==> src/rtl/acc_c_muldiv_responder.sv <==
// Offloaded-instruction responder for a custom-0 opcode: serial shift-add
// MUL/MULHU (one step per cycle) and single-cycle CPOP, one request in flight.
module acc_c_muldiv_responder #(
    parameter int unsigned DataWidth = 32,
    parameter logic [6:0]  OpCode    = 7'b0001011
) (
    input  logic                 clk_i,
    input  logic                 rst_ni,
    input  logic                 q_valid_i,
    output logic                 q_ready_o,
    input  logic [31:0]          q_instr_data_i,
    input  logic [DataWidth-1:0] q_rs1_i,
    input  logic [DataWidth-1:0] q_rs2_i,
    input  logic [DataWidth-1:0] q_hart_id_i,
    output logic                 p_valid_o,
    input  logic                 p_ready_i,
    output logic [DataWidth-1:0] p_data_o,
    output logic [4:0]           p_rd_o,
    output logic [DataWidth-1:0] p_hart_id_o,
    output logic                 p_error_o
);

    localparam int unsigned CntW = $clog2(DataWidth) + 1;

    typedef enum logic [1:0] {IDLE, BUSY, RESP} state_e;
    typedef enum logic [1:0] {OP_MUL, OP_MULHU, OP_CPOP, OP_ILL} op_e;

    state_e                   state_q, state_d;
    op_e                      op_q, op_d, dec_op;
    logic [DataWidth-1:0]     rs1_q, rs1_d;
    logic [2*DataWidth-1:0]   acc_q, acc_d, acc_step;
    logic [CntW-1:0]          cnt_q, cnt_d;
    logic                     q_ready_q, q_ready_d;
    logic                     p_valid_q, p_valid_d;
    logic [DataWidth-1:0]     p_data_q, p_data_d;
    logic [4:0]               p_rd_q, p_rd_d;
    logic [DataWidth-1:0]     p_hart_q, p_hart_d;
    logic                     p_error_q, p_error_d;
    logic [DataWidth-1:0]     popcnt;
    logic [DataWidth-1:0]     addend;
    logic [DataWidth:0]       add_sum;
    logic                     unused_instr_bits;

    // Register-index fields of the instruction are not needed by this unit.
    assign unused_instr_bits = ^q_instr_data_i[24:15];

    // Decode the incoming instruction word into an operation.
    always_comb begin
        dec_op = OP_ILL;
        if (q_instr_data_i[6:0] == OpCode && q_instr_data_i[31:25] == 7'b0) begin
            case (q_instr_data_i[14:12])
                3'b000:  dec_op = OP_MUL;
                3'b001:  dec_op = OP_MULHU;
                3'b010:  dec_op = OP_CPOP;
                default: dec_op = OP_ILL;
            endcase
        end
    end

    // Population count of the incoming rs1 operand.
    always_comb begin
        popcnt = '0;
        for (int unsigned i = 0; i < DataWidth; i++) begin
            popcnt = popcnt + {{(DataWidth-1){1'b0}}, q_rs1_i[i]};
        end
    end

    // One shift-add step: upper half accumulates rs1 when the multiplier LSB is set.
    always_comb begin
        addend   = acc_q[0] ? rs1_q : '0;
        add_sum  = {1'b0, acc_q[2*DataWidth-1:DataWidth]} + {1'b0, addend};
        acc_step = {add_sum, acc_q[DataWidth-1:1]};
    end

    // Next-state and next-output computation for the responder FSM.
    always_comb begin
        state_d   = state_q;
        op_d      = op_q;
        rs1_d     = rs1_q;
        acc_d     = acc_q;
        cnt_d     = cnt_q;
        p_data_d  = p_data_q;
        p_rd_d    = p_rd_q;
        p_hart_d  = p_hart_q;
        p_error_d = p_error_q;

        case (state_q)
            IDLE: begin
                if (q_valid_i && q_ready_q) begin
                    op_d     = dec_op;
                    rs1_d    = q_rs1_i;
                    p_rd_d   = q_instr_data_i[11:7];
                    p_hart_d = q_hart_id_i;
                    case (dec_op)
                        OP_MUL, OP_MULHU: begin
                            acc_d     = {{DataWidth{1'b0}}, q_rs2_i};
                            cnt_d     = '0;
                            p_error_d = 1'b0;
                            state_d   = BUSY;
                        end
                        OP_CPOP: begin
                            p_data_d  = popcnt;
                            p_error_d = 1'b0;
                            state_d   = RESP;
                        end
                        default: begin
                            p_data_d  = '0;
                            p_error_d = 1'b1;
                            state_d   = RESP;
                        end
                    endcase
                end
            end
            BUSY: begin
                acc_d = acc_step;
                cnt_d = cnt_q + CntW'(1);
                if (cnt_q == CntW'(DataWidth - 1)) begin
                    state_d  = RESP;
                    p_data_d = (op_q == OP_MULHU) ? acc_step[2*DataWidth-1:DataWidth]
                                                  : acc_step[DataWidth-1:0];
                end
            end
            RESP: begin
                if (p_ready_i) begin
                    state_d = IDLE;
                end
            end
            default: state_d = IDLE;
        endcase

        // Handshake flags are registered so they are low throughout reset.
        q_ready_d = (state_d == IDLE);
        p_valid_d = (state_d == RESP);
    end

    // State and output registers.
    always_ff @(posedge clk_i or negedge rst_ni) begin
        if (!rst_ni) begin
            state_q   <= IDLE;
            op_q      <= OP_MUL;
            rs1_q     <= '0;
            acc_q     <= '0;
            cnt_q     <= '0;
            q_ready_q <= 1'b0;
            p_valid_q <= 1'b0;
            p_data_q  <= '0;
            p_rd_q    <= '0;
            p_hart_q  <= '0;
            p_error_q <= 1'b0;
        end else begin
            state_q   <= state_d;
            op_q      <= op_d;
            rs1_q     <= rs1_d;
            acc_q     <= acc_d;
            cnt_q     <= cnt_d;
            q_ready_q <= q_ready_d;
            p_valid_q <= p_valid_d;
            p_data_q  <= p_data_d;
            p_rd_q    <= p_rd_d;
            p_hart_q  <= p_hart_d;
            p_error_q <= p_error_d;
        end
    end

    assign q_ready_o   = q_ready_q;
    assign p_valid_o   = p_valid_q;
    assign p_data_o    = p_data_q;
    assign p_rd_o      = p_rd_q;
    assign p_hart_id_o = p_hart_q;
    assign p_error_o   = p_error_q;

endmodule
==> config.mk <==
export PLATFORM = ihp-sg13g2
export DESIGN_NAME = acc_c_muldiv_responder
export DESIGN_NICKNAME = d
export VERILOG_FILES = /design/src/rtl/acc_c_muldiv_responder.sv
export SDC_FILE = /design/constraint.sdc
export NUM_CORES = 1
export LEC_CHECK = 0
export BUFFER_PORTS_ARGS = -buffer_cell sg13g2_buf_1
export CORE_UTILIZATION = 35
export CTS_BUF_LIST = sg13g2_buf_16
export DETAILED_ROUTE_END_ITERATION = 10
export PLACE_DENSITY = 0.62
export SYNTH_ARGS = -nofsm -noshare
export SYNTH_HDL_FRONTEND = slang
export SYNTH_SLANG_ARGS = --single-unit
==> constraint.sdc <==
create_clock -name clk_i -period 3.3 [get_ports clk_i]
set_input_delay 0.165 -clock clk_i [delete_from_list [all_inputs] [get_ports clk_i]]
set_output_delay 0.165 -clock clk_i [all_outputs]
set_load 0.1 [all_outputs]
==> results by group, run 1 <==
Outcome
  • Run status: finished with violations
  • Failing checks: max-fanout violations

Placed design
  • Dpl ws: 0.392 ns
  • Gp weighted congestion: about 0.58
  • Count of port buffers added during placement: 193
  • Detailed placement HPWL: 40.3 mm

Timing
  • Actual transition at the worst max-transition pin: 0.575 ns
  • Final worst-path cycle share: 0.915
  • Final total negative setup slack: 0 ns
  • Achievable frequency: 331 MHz
  • Final setup skew: 0.0149 ns
  • Worst setup slack after layout: 0.282 ns
  • Final-report max-slew violation count: 0
  • Max-fanout violation count: 1
  • Number of hold violations in the final report: 0
  • Relative slew margins: 0.771
  • Count of endpoints failing setup in the final report: 0
  • Unrepaired setup endpoints after global routing: false
  • Period minus WS final: roughly 3.0 ns

Yosys
  • Mean post-synth cell area: approximately 14 um^2
  • Cells taking the most area after synthesis: sg13g2_dfrbpq_1 (41%), sg13g2_o21ai_1 (8.6%), sg13g2_mux2_1 (6.1%), sg13g2_nand2_1 (5.8%), sg13g2_xnor2_1 (5.4%)
  • Synth cell types: 30
  • Cell count after synthesis: 1,489
  • Syn. warnings: 1
  • Post-synthesis net count: roughly 1,600
  • Number of flip-flops and latches in the synthesized netlist: 177
  • Proportion of netlist area held by the largest area contributor: 0.406
  • Combined area of all synthesized cells: roughly 21,000 um^2
  • Sequential element share of the synthesized area: 0.406
  • Most area-hungry cell type in the Yosys netlist: sg13g2_dfrbpq_1

Worst hold path
  • Hold Crit Depth: 2
  • Hold/Removal Path Class: input port to flip-flop
  • Hold path endpoint: p_hart_id_o[1]$_DFFE_PN0P_
  • Min-Delay Startpoint: q_hart_id_i[1]

CTS
  • Sink Count: around 180
  • CTS clk-pin slew, worst paths: 0.02 ns
  • CTS tree: built
  • Root Buffer Master: sg13g2_buf_16
  • PostCTS Resize Cnt: 0
  • Number of CTS-inserted buffers: 49
  • Clock Path Buffers: 3
  • # Post-CTS Setup Buffers: 0
  • CTS Hold Buffers Added: 0
  • Worst skew pair latency: approximately 0.3 ns
  • Number of levels the H-tree was split into: 5

Setup path
  • Largest fanout on the critical path: 8
  • Endpoint type of the worst setup path: flip-flop
  • Crit Reg-Reg Startpoint: acc_q[36]$_DFFE_PN0P_
  • Launching element type of the critical path: flip-flop
  • Capture instance of the worst register-to-register path: p_data_o[19]$_DFFE_PN0P_
  • Path type of the worst setup path: flip-flop to flip-flop
  • Required arrival time at the worst endpoint: 3.47 ns
  • Worst reg-to-reg path cell count: 14
  • Worst EP arrival: 3.19 ns
  • CP Launch Point: acc_q[36]$_DFFE_PN0P_
  • Worst-case register-to-register setup slack: 0.28 ns

Floorplan
  • Starting utilization of the core area: 0.358
  • Total Die Area: between 70,000 and 80,000 um^2
  • Ports: 204
  • Overall die height: 282 um
  • Standard-cell row count: 64
  • Tapcell Cnt: 0
  • Die width: ~280 um
  • Core footprint: 59,700 um^2

Routing
  • Vias per Instance: around 6.4
  • Vias post-DR: 11,200
  • Total Routed Length: 49.8 mm
  • Mean routed wirelength per cell: 28.4 um
  • 1st-iter DRT viols: 549
  • Router iterations before antenna repair: 5
  • Antenna viol nets, final: 0
  • Remaining routing DRC violations: 0

GRT
  • GRT Util Overall: 0.0812
  • Residual overflow from global routing: 0
  • Pin count of the biggest net entering global routing: 17
  • Number of global-route vias before repair: 11,100
  • Initial antenna violation count: 0
  • Global-route wire length before repair: approximately 77 mm

Run
  • Max-cap violation count: 0

Power and ir drop
  • PD cells: 413 nW/um^2
  • Worst IR drop on VDD: roughly 5.3 mV
  • Leakage Power: roughly 2300 nW

Finish
  • Leading cell types in the layout, fill and taps excluded: sg13g2_buf_1 (335), sg13g2_o21ai_1 (202), sg13g2_dfrbpq_1 (177)
  • Sequential cell area in the final layout: slightly below 9000 um^2
  • Commonest non-fill, non-tap cell in the layout: sg13g2_buf_1
  • Multi-input gate area: between 10,000 and 15,000 um^2
  • Filler cell count: 3,692
  • Synth-to-Final Area Change: 17.4%
  • Net count reported at finish: 1,871
  • Fraction of final layout cells with drive strength greater than 1: 0.0303
  • ANT cells: 0
==> layout make-up <==
| type | count | area share |
|---|---|---|
| clock buffer | 49 | 0.0886 |
| clock inverter | 15 | 0.00325 |
| inverter | 80 | 0.0174 |
| multi-input combinational | 1096 | 0.448 |
| sequential | 177 | 0.346 |
| timing repair buffer | 335 | 0.0969 |
==> registers in the layout, summed over array words and instances, names as in the netlist <==
signal,flops
acc_q,64
cnt_q,6
op_q,2
p_data_o,32
p_error_o,1
p_hart_id_o,32
p_rd_o,5
p_valid_o,1
q_ready_o,1
rs1_q,32
state_q,1
==> cell usage after synthesis <==
master,instances
sg13g2_a21o_1,19
sg13g2_a21oi_1,105
sg13g2_a221oi_1,17
sg13g2_a22oi_1,58
sg13g2_and2_1,64
sg13g2_and3_1,10
sg13g2_and4_1,9
sg13g2_buf_1,124
sg13g2_buf_2,12
sg13g2_dfrbpq_1,177
sg13g2_inv_1,80
sg13g2_mux2_1,72
sg13g2_mux2_2,2
sg13g2_nand2_1,171
sg13g2_nand2_2,1
sg13g2_nand2b_1,17
sg13g2_nand3_1,42
sg13g2_nand3b_1,6
sg13g2_nand4_1,11
sg13g2_nor2_1,84
sg13g2_nor2b_1,26
sg13g2_nor3_1,21
sg13g2_nor4_1,13
sg13g2_nor4_2,1
sg13g2_o21ai_1,202
sg13g2_or2_1,22
sg13g2_or3_1,4
sg13g2_or4_1,3
sg13g2_xnor2_1,80
sg13g2_xor2_1,36
==> power breakdown <==
part	internal [mW]	switching (mW)	total, mW
Clock	2.16	0.848	3.01
Combinational	1.25	2.39	3.64
Sequential	3.45	0.271	3.72
Total	6.86	3.51	10.4
==> stage by stage <==
step	utilization	hold slack [ns]	instances	area, um^2	power [mW]
finish	0.420	0.0649	1752	25100	10.4
global route	0.420	0.0215	1752	25100	10.8
CTS	0.420	0.00198	1752	25100	10.4
detailed placement	0.382	0.277	1688	22800	7.37
global placement	0.382	0.273	1688	22800	7.33
floorplan	-	0.261	1489	21400	6.59
==> worst max path at each step <==
stage,end,slack (ns)
after detailed placement,p_data_o[19]$_DFFE_PN0P_,0.39
final,p_data_o[19]$_DFFE_PN0P_,0.28
after global routing,p_data_o[19]$_DFFE_PN0P_,0.11
after global placement,p_data_o[19]$_DFFE_PN0P_,0.48
after floorplan,p_data_o[3]$_DFFE_PN0P_,0.96
after CTS,p_data_o[19]$_DFFE_PN0P_,0.34
==> cell families (layout without fill, tap and decap cells) <==
family                 Yosys count  count (layout)  share of synthesized area
buffers and inverters          216             479                     0.0676
AND/OR/NAND/NOR                505             505                      0.202
multiplexers                    74              74                     0.0630
XOR/XNOR                       116             116                     0.0788
AO/OA/AOI/OAI                  401             401                      0.183
flip-flops                     177             177                      0.406
==> worst max-delay path, cell delays in order, from the launching register on <==
cell and delay, ns:
sg13g2_dfrbpq_1 0.26, sg13g2_nand2_1 0.09, sg13g2_a221oi_1 0.31, sg13g2_o21ai_1 0.16, sg13g2_a21oi_1 0.19, sg13g2_nor4_1 0.14, sg13g2_nor3_1 0.25, sg13g2_nor2_1 0.19
sg13g2_o21ai_1 0.41, sg13g2_a21oi_1 0.15, sg13g2_or2_1 0.14, sg13g2_and3_1 0.08, sg13g2_a221oi_1 0.24, sg13g2_and4_1 0.22, sg13g2_nand3b_1 0.07
==> routing by layer <==
| layer | GRT usage | vias to the layer above | wire length [um] |
|---|---|---|---|
| Metal1 | - | 5715 | - |
| Metal2 | 0.209 | 5193 | 27100 |
| Metal3 | 0.124 | 249 | 21300 |
| Metal4 | 0.000701 | 0 | 1370 |
| Metal5 | 0 | - | 0 |
Power figures use the tool's default switching activity.
==> run 2: changes to the inputs <==
ABC_AREA = 1   (was unset)
CELL_PAD_IN_SITES_DETAIL_PLACEMENT = 1   (was unset)
CELL_PAD_IN_SITES_GLOBAL_PLACEMENT = 1   (was unset)
CORE_ASPECT_RATIO = 0.7   (was unset)
PLACE_DENSITY = 0.76   (was 0.62)
==> run 2 against run 1 <==
- the run ends with max-fanout violations, negative setup slack unresolved
- synthesized cell count is 15% lower
- core utilization rose by 1.6 points
- critical endpoint is now p_data_o[2]$_DFFE_PN0P_
- sequential share of layout area increased by 4.1 points
- hold slack got worse by 0.0053 ns
- clock power about the same
- critical path depth up 24
- sequential power is 1% lower
==> results by group, run 2 <==
Outcome
  • Run status: finished with violations
  • Failing checks: max-fanout violations, negative setup slack

Floorplan
  • Overall die height: between 200 and 250 um
  • Tapcell Cnt: 0
  • Die width: 307 um
  • Standard-cell row count: 50
  • Core footprint: slightly above 50,000 um^2
  • Starting utilization of the core area: 0.354
  • Ports: about 200
  • Total Die Area: 69,400 um^2

Worst hold path
  • Hold/Removal Path Class: input port to flip-flop

Yosys
  • Mean post-synth cell area: 14.3 um^2
  • Most used standard cell by instance count after synthesis: sg13g2_nand2_1
  • Synth cell count leaders: sg13g2_nand2_1 (222), sg13g2_inv_1 (179), sg13g2_dfrbpq_1 (177), sg13g2_o21ai_1 (168), sg13g2_nor2_1 (121)
  • Synth cell types: 34
  • Combined area of all synthesized cells: 18,200 um^2
  • Post-synthesis net count: approximately 1,400
  • Area fraction in and, or, nand and nor cells after synthesis: 0.204
  • Synth Flop Type: sg13g2_dfrbpq_1
  • Compound-Gate Fraction of Synth Area: 0.141
  • Cells taking the most area after synthesis: sg13g2_dfrbpq_1 (48%), sg13g2_nand2_1 (8.9%), sg13g2_o21ai_1 (8.4%), sg13g2_inv_1 (5.4%), sg13g2_a21oi_1 (5.2%)
  • Proportion of netlist area held by the largest area contributor: 0.477
  • Main combinational cell family by area after synthesis: simple AND/OR/NAND/NOR gates
  • Fraction of synthesized cell area in xor and xnor cells: 0.0551
  • Number of flip-flops and latches in the synthesized netlist: 177
  • Post-synthesis mux area share: 0.0420
  • Most area-hungry cell type in the Yosys netlist: sg13g2_dfrbpq_1
  • Cell count after synthesis: around 1,300
  • Syn. warnings: 1
  • Sequential element share of the synthesized area: 0.477

GRT
  • Pin count of the biggest net entering global routing: 17
  • Residual overflow from global routing: 0
  • Global-route wire length before repair: 66.5 mm
  • Number of global-route vias before repair: roughly 10,000
  • GRT Util Overall: 0.0809
  • Initial antenna violation count: 0

CTS
  • Number of levels the H-tree was split into: 5
  • CTS clk-pin slew, worst paths: 0.02 ns
  • Worst skew pair latency: between 0.2 and 0.3 ns
  • Root Buffer Master: sg13g2_buf_16
  • Number of CTS-inserted buffers: 49
  • CTS tree: built
  • Sink Count: 177
  • Clock Path Buffers: 3
  • CTS Hold Buffers Added: 0

Routing
  • Antenna viol nets, final: 0
  • Vias post-DR: approximately 9,000
  • Metal3 wire len: 19.6 mm
  • 1st-iter DRT viols: 379
  • Router iterations before antenna repair: 4
  • Metal2 wire length: around 24 mm
  • Metal4 WL: 404 um
  • Mean routed wirelength per cell: between 20 and 30 um
  • Remaining routing DRC violations: 0
  • Vias per Instance: approximately 5.6
  • Total Routed Length: 44.0 mm

Timing
  • Count of endpoints failing setup in the final report: 1
  • Final worst-path cycle share: 1.01
  • Relative slew margins: 0.808
  • Worst setup slack after layout: -0.0354 ns
  • Final hold slack: 0.0595 ns
  • Achievable frequency: roughly 300 MHz
  • Period minus WS final: 3.34 ns
  • Final setup skew: 0.00758 ns
  • Actual transition at the worst max-transition pin: 0.482 ns
  • Max-fanout violation count: 1
  • Final total negative setup slack: -0.0354 ns
  • Number of hold violations in the final report: 0
  • Final-report max-slew violation count: 0

Finish
  • Final standard cell count with taps included and fillers excluded: 1,613
  • Synth-to-Final Area Change: 23.3%
  • Filler cell count: 3,693
  • Net count reported at finish: 1,732
  • Leading cell types in the layout, fill and taps excluded: sg13g2_buf_1 (327), sg13g2_nand2_1 (222), sg13g2_inv_1 (194)
  • Max reg flops: between 60 and 70
  • Multi-input gate area: 8040 um^2
  • Commonest non-fill, non-tap cell in the layout: sg13g2_buf_1
  • Sequential cell area in the final layout: 8670 um^2
  • ANT cells: 0
  • Utilization after layout: 0.436
  • Fraction of final layout cells with drive strength greater than 1: 0.0428
  • Largest Register: acc_q
  • Final std cell area, no fill: 22,400 um^2

Setup path
  • Largest fanout on the critical path: 7
  • Required arrival time at the worst endpoint: 3.46 ns
  • Slowest CP cell: sg13g2_dfrbpq_2
  • Most Frequent Cell on Critical Path: sg13g2_buf_1
  • Worst EP arrival: 3.49 ns
  • Path type of the worst setup path: flip-flop to flip-flop
  • Launching element type of the critical path: flip-flop
  • Endpoint type of the worst setup path: flip-flop
  • Maximum cell stage delay along the critical path: about 0.21 ns

Placed design
  • Count of port buffers added during placement: 193
  • Dpl ws: 0.351 ns
  • Gp weighted congestion: 0.586
  • Instance area after placement: 19,900 um^2
  • Detailed placement HPWL: 34.6 mm
  • Number of cells after detailed placement: 1,518

Power and ir drop
  • PD cells: 451 nW/um^2
  • Leakage Power: roughly 1800 nW
  • Overall power of the completed layout: 10.1 mW
  • Worst IR drop on VDD: 6.27 mV

Run
  • Max-cap violation count: 0
run 2: logic make-up after synthesis:
logic type,Yosys count
buffers and inverters,234
XOR/XNOR,69
AND/OR/NAND/NOR,468
flip-flops,177
AO/OA/AOI/OAI,281
multiplexers,42
run 2: final timing paths:
kind,startpoint,to,slack (ns),cells after the start
min reg2reg,p_data_o[23]$_DFFE_PN0P_,p_data_o[23]$_DFFE_PN0P_,0.29,2
max in group asynchronous,rst_ni,acc_q[47]$_DFFE_PN0P_,2.06,5
max reg2reg,acc_q[0]$_DFFE_PN0P_,p_data_o[2]$_DFFE_PN0P_,-0.04,38
min in group asynchronous,rst_ni,q_ready_o$_DFF_PN0_,0.24,1
min,q_hart_id_i[10],p_hart_id_o[10]$_DFFE_PN0P_,0.06,2
max,acc_q[0]$_DFFE_PN0P_,p_data_o[2]$_DFFE_PN0P_,-0.04,38
run 2: final cells by class:
class / instances / share of cell area
repair buffers: 329 / 0.107
inverters: 183 / 0.0451
flip-flops and latches: 177 / 0.387
multi-input cells: 860 / 0.359
clock inverters: 15 / 0.00364
clock buffers: 49 / 0.0991
run 2: repair_timing:
action                                  4_1_cts  5_1_grt
gates resized for setup                       0        3
endpoints found under the setup margin        0        8
setup buffers                                 0       31
run 2: worst max-delay path, delay by kind of cell, from the launching register on:
kind	cells	cell delay [ns]
buffers and inverters	28	2.10
AND/OR/NAND/NOR	6	0.57
AO/OA/AOI/OAI	4	0.36
flip-flops	1	0.21
run 2: power breakdown:
group | switching [mW] | total [mW] | internal, mW
Combinational | 2.40 | 3.41 | 1.01
Sequential | 0.182 | 3.67 | 3.49
Clock | 0.856 | 3.02 | 2.16
Total | 3.44 | 10.1 | 6.67
run 2: metal layers:
| layer | vias to the layer above | part of all wire | track usage |
|---|---|---|---|
| Metal1 | 4884 | - | - |
| Metal2 | 4107 | 0.55 | 0.193 |
| Metal3 | 56 | 0.44 | 0.136 |
| Metal4 | 0 | 0.0092 | 0.000183 |
| Metal5 | - | 0 | 0 |
==> run 3: changes to the inputs <==
clock period = 4.25 ns   (was 3.3 ns; I/O delays follow)
==> run 3 against run 2 <==
- the flow finishes with violations (max-fanout violations)
- sequential cell count did not move
- design area decreased by 1.2%
- via count decreased by 0.32%
- non-clock buffer count decreased by 34
- critical path type unchanged
- largest power group unchanged
- highest routed layer unchanged
==> results by group, run 3 (synthesis gave the netlist of run 2 again) <==
CTS
  • PostCTS Resize Cnt: 0
  • Root Buffer Master: sg13g2_buf_16
  • Sink Count: 177
  • Worst skew pair latency: 0.30 ns
  • CTS Hold Buffers Added: 0
  • # Post-CTS Setup Buffers: 0
  • CTS tree: built
  • Number of CTS-inserted buffers: 49
  • Clock Path Buffers: 3
  • CTS clk-pin slew, worst paths: 0.02 ns
  • Number of levels the H-tree was split into: 5

Setup path
  • Crit Reg-Reg Startpoint: acc_q[0]$_DFFE_PN0P_
  • Largest fanout on the critical path: 7
  • Path type of the worst setup path: flip-flop to flip-flop
  • Maximum cell stage delay along the critical path: 0.24 ns
  • Worst EP arrival: 3.28 ns
  • Required arrival time at the worst endpoint: 4.42 ns
  • CP Launch Point: acc_q[0]$_DFFE_PN0P_
  • Capture instance of the worst register-to-register path: p_data_o[31]$_DFFE_PN0P_
  • Worst reg-to-reg path cell count: 35
  • Endpoint of the most critical setup path: p_data_o[31]$_DFFE_PN0P_
  • Worst-case register-to-register setup slack: 1.14 ns
  • Worst Path Buf+Inv: 2
  • Launching element type of the critical path: flip-flop
  • Endpoint type of the worst setup path: flip-flop
  • Worst path top cell family by delay: simple AND/OR/NAND/NOR gates
  • Most Frequent Cell on Critical Path: sg13g2_nand2_1
  • Number of logic stages on the critical path including buffering: 35
  • Slowest CP cell: sg13g2_dfrbpq_1

Finish
  • Net count reported at finish: 1,698
  • Synth-to-Final Area Change: 21.9%
  • Leading cell types in the layout, fill and taps excluded: sg13g2_buf_1 (295), sg13g2_nand2_1 (222), sg13g2_inv_1 (194)
  • Max reg flops: 64
  • Commonest non-fill, non-tap cell in the layout: sg13g2_buf_1
  • ANT cells: 0
  • Largest Register: acc_q
  • Fraction of final layout cells with drive strength greater than 1: 0.0412
  • Final standard cell count with taps included and fillers excluded: 1,579

Run
  • Max-cap violation count: 0

Power and ir drop
  • Worst IR drop on VDD: 8.29 mV
  • PD cells: 351 nW/um^2
  • Leakage Power: ~1800 nW

Routing
  • Vias post-DR: 9,018
  • Metal4 WL: 370 um
  • Vias per Instance: 5.71
  • Remaining routing DRC violations: 0
  • Mean routed wirelength per cell: about 27 um
  • Total Routed Length: 43.2 mm
  • Metal3 wire len: roughly 19 mm
  • 1st-iter DRT viols: 308
  • Antenna viol nets, final: 0
  • Metal2 wire length: between 20 and 25 mm
  • Router iterations before antenna repair: 4

Floorplan
  • Tapcell Cnt: 0
  • Core footprint: slightly above 50,000 um^2
  • Total Die Area: 69,400 um^2
  • Standard-cell row count: 50
  • Starting utilization of the core area: 0.354
  • Die width: 307 um
  • Ports: 204
  • Overall die height: between 200 and 250 um

GRT
  • Residual overflow from global routing: 0
  • GRT Util Overall: 0.0819
  • Initial antenna violation count: 0
  • Global-route wire length before repair: about 67 mm
  • Pin count of the biggest net entering global routing: 17
  • Number of global-route vias before repair: 10,100

Outcome
  • Failing checks: max-fanout violations
  • Run status: finished with violations

Placed design
  • Count of port buffers added during placement: ~190
  • Detailed placement HPWL: 34.9 mm
  • Number of cells after detailed placement: 1,515
  • Gp weighted congestion: 0.585

Timing
  • Count of endpoints failing setup in the final report: 0
  • Final-report max-slew violation count: 0
  • Period minus WS final: 3.11 ns
  • Actual transition at the worst max-transition pin: 0.478 ns
  • Unrepaired setup endpoints after global routing: false
  • Final total negative setup slack: 0 ns
  • Final setup skew: 0.0136 ns
  • Relative slew margins: 0.810
  • Max-fanout violation count: 1
  • Achievable frequency: 322 MHz
  • Final worst-path cycle share: 0.731
  • Number of hold violations in the final report: 0

Worst hold path
  • Hold/Removal Path Class: input port to flip-flop
## run 3: cell count changes in the layout (fill, tap and decap cells not counted), sizes merged
cell / change
buf: -34
## run 3: report_power, final
| group | internal (mW) | switching, mW |
|---|---|---|
| Combinational | 0.744 | 1.83 |
| Sequential | 2.71 | 0.142 |
| Clock | 1.68 | 0.665 |
| Total | 5.14 | 2.64 |
## run 3: how the worst min path moves through the flow
stage | from | endpoint | depth (start not counted)
after global placement | cnt_q[4]$_DFFE_PN0P_ | cnt_q[4]$_DFFE_PN0P_ | 2
after detailed placement | p_data_o[16]$_DFFE_PN0P_ | p_data_o[16]$_DFFE_PN0P_ | 2
final | q_hart_id_i[29] | p_hart_id_o[29]$_DFFE_PN0P_ | 2
after CTS | q_hart_id_i[29] | p_hart_id_o[29]$_DFFE_PN0P_ | 2
after global routing | q_instr_data_i[11] | p_rd_o[4]$_DFFE_PN0P_ | 2
after floorplan | cnt_q[4]$_DFFE_PN0P_ | cnt_q[4]$_DFFE_PN0P_ | 2
## run 3: final cells by class
type	instances	area [um^2]
clock inverter	15	81.6
inverter	183	1010
clock buffer	49	2220
timing repair buffer	295	2140
multi-input combinational	860	8040
fill	3702	29300
sequential	177	8670
## run 3: layer usage
| layer | vias up | global-route usage | share of wire |
|---|---|---|---|
| Metal1 | 4819 | - | - |
| Metal3 | 79 | 0.134 | 0.44 |
| Metal4 | 0 | 0.000122 | 0.0086 |
| Metal5 | - | 0 | 0 |
| Metal2 | 4120 | 0.199 | 0.55 |
## run 3: per-stage QoR
| stage | area [um^2] | hold slack (ns) | setup slack [ns] | total power [mW] | utilization |
|---|---|---|---|---|---|
| 2_1_floorplan | 18200 | 0.267 | 1.83 | 4.87 | - |
| 5_1_grt | 22200 | 0.0556 | 0.608 | 8.14 | 0.431 |
| 3_3_place_gp | 19900 | 0.278 | 1.24 | 5.38 | 0.386 |
| 4_1_cts | 22200 | 0.0626 | 1.07 | 7.83 | 0.431 |
| 6_report | 22200 | 0.101 | 1.14 | 7.78 | 0.431 |
| 3_5_place_dp | 19900 | 0.281 | 1.14 | 5.45 | 0.386 |
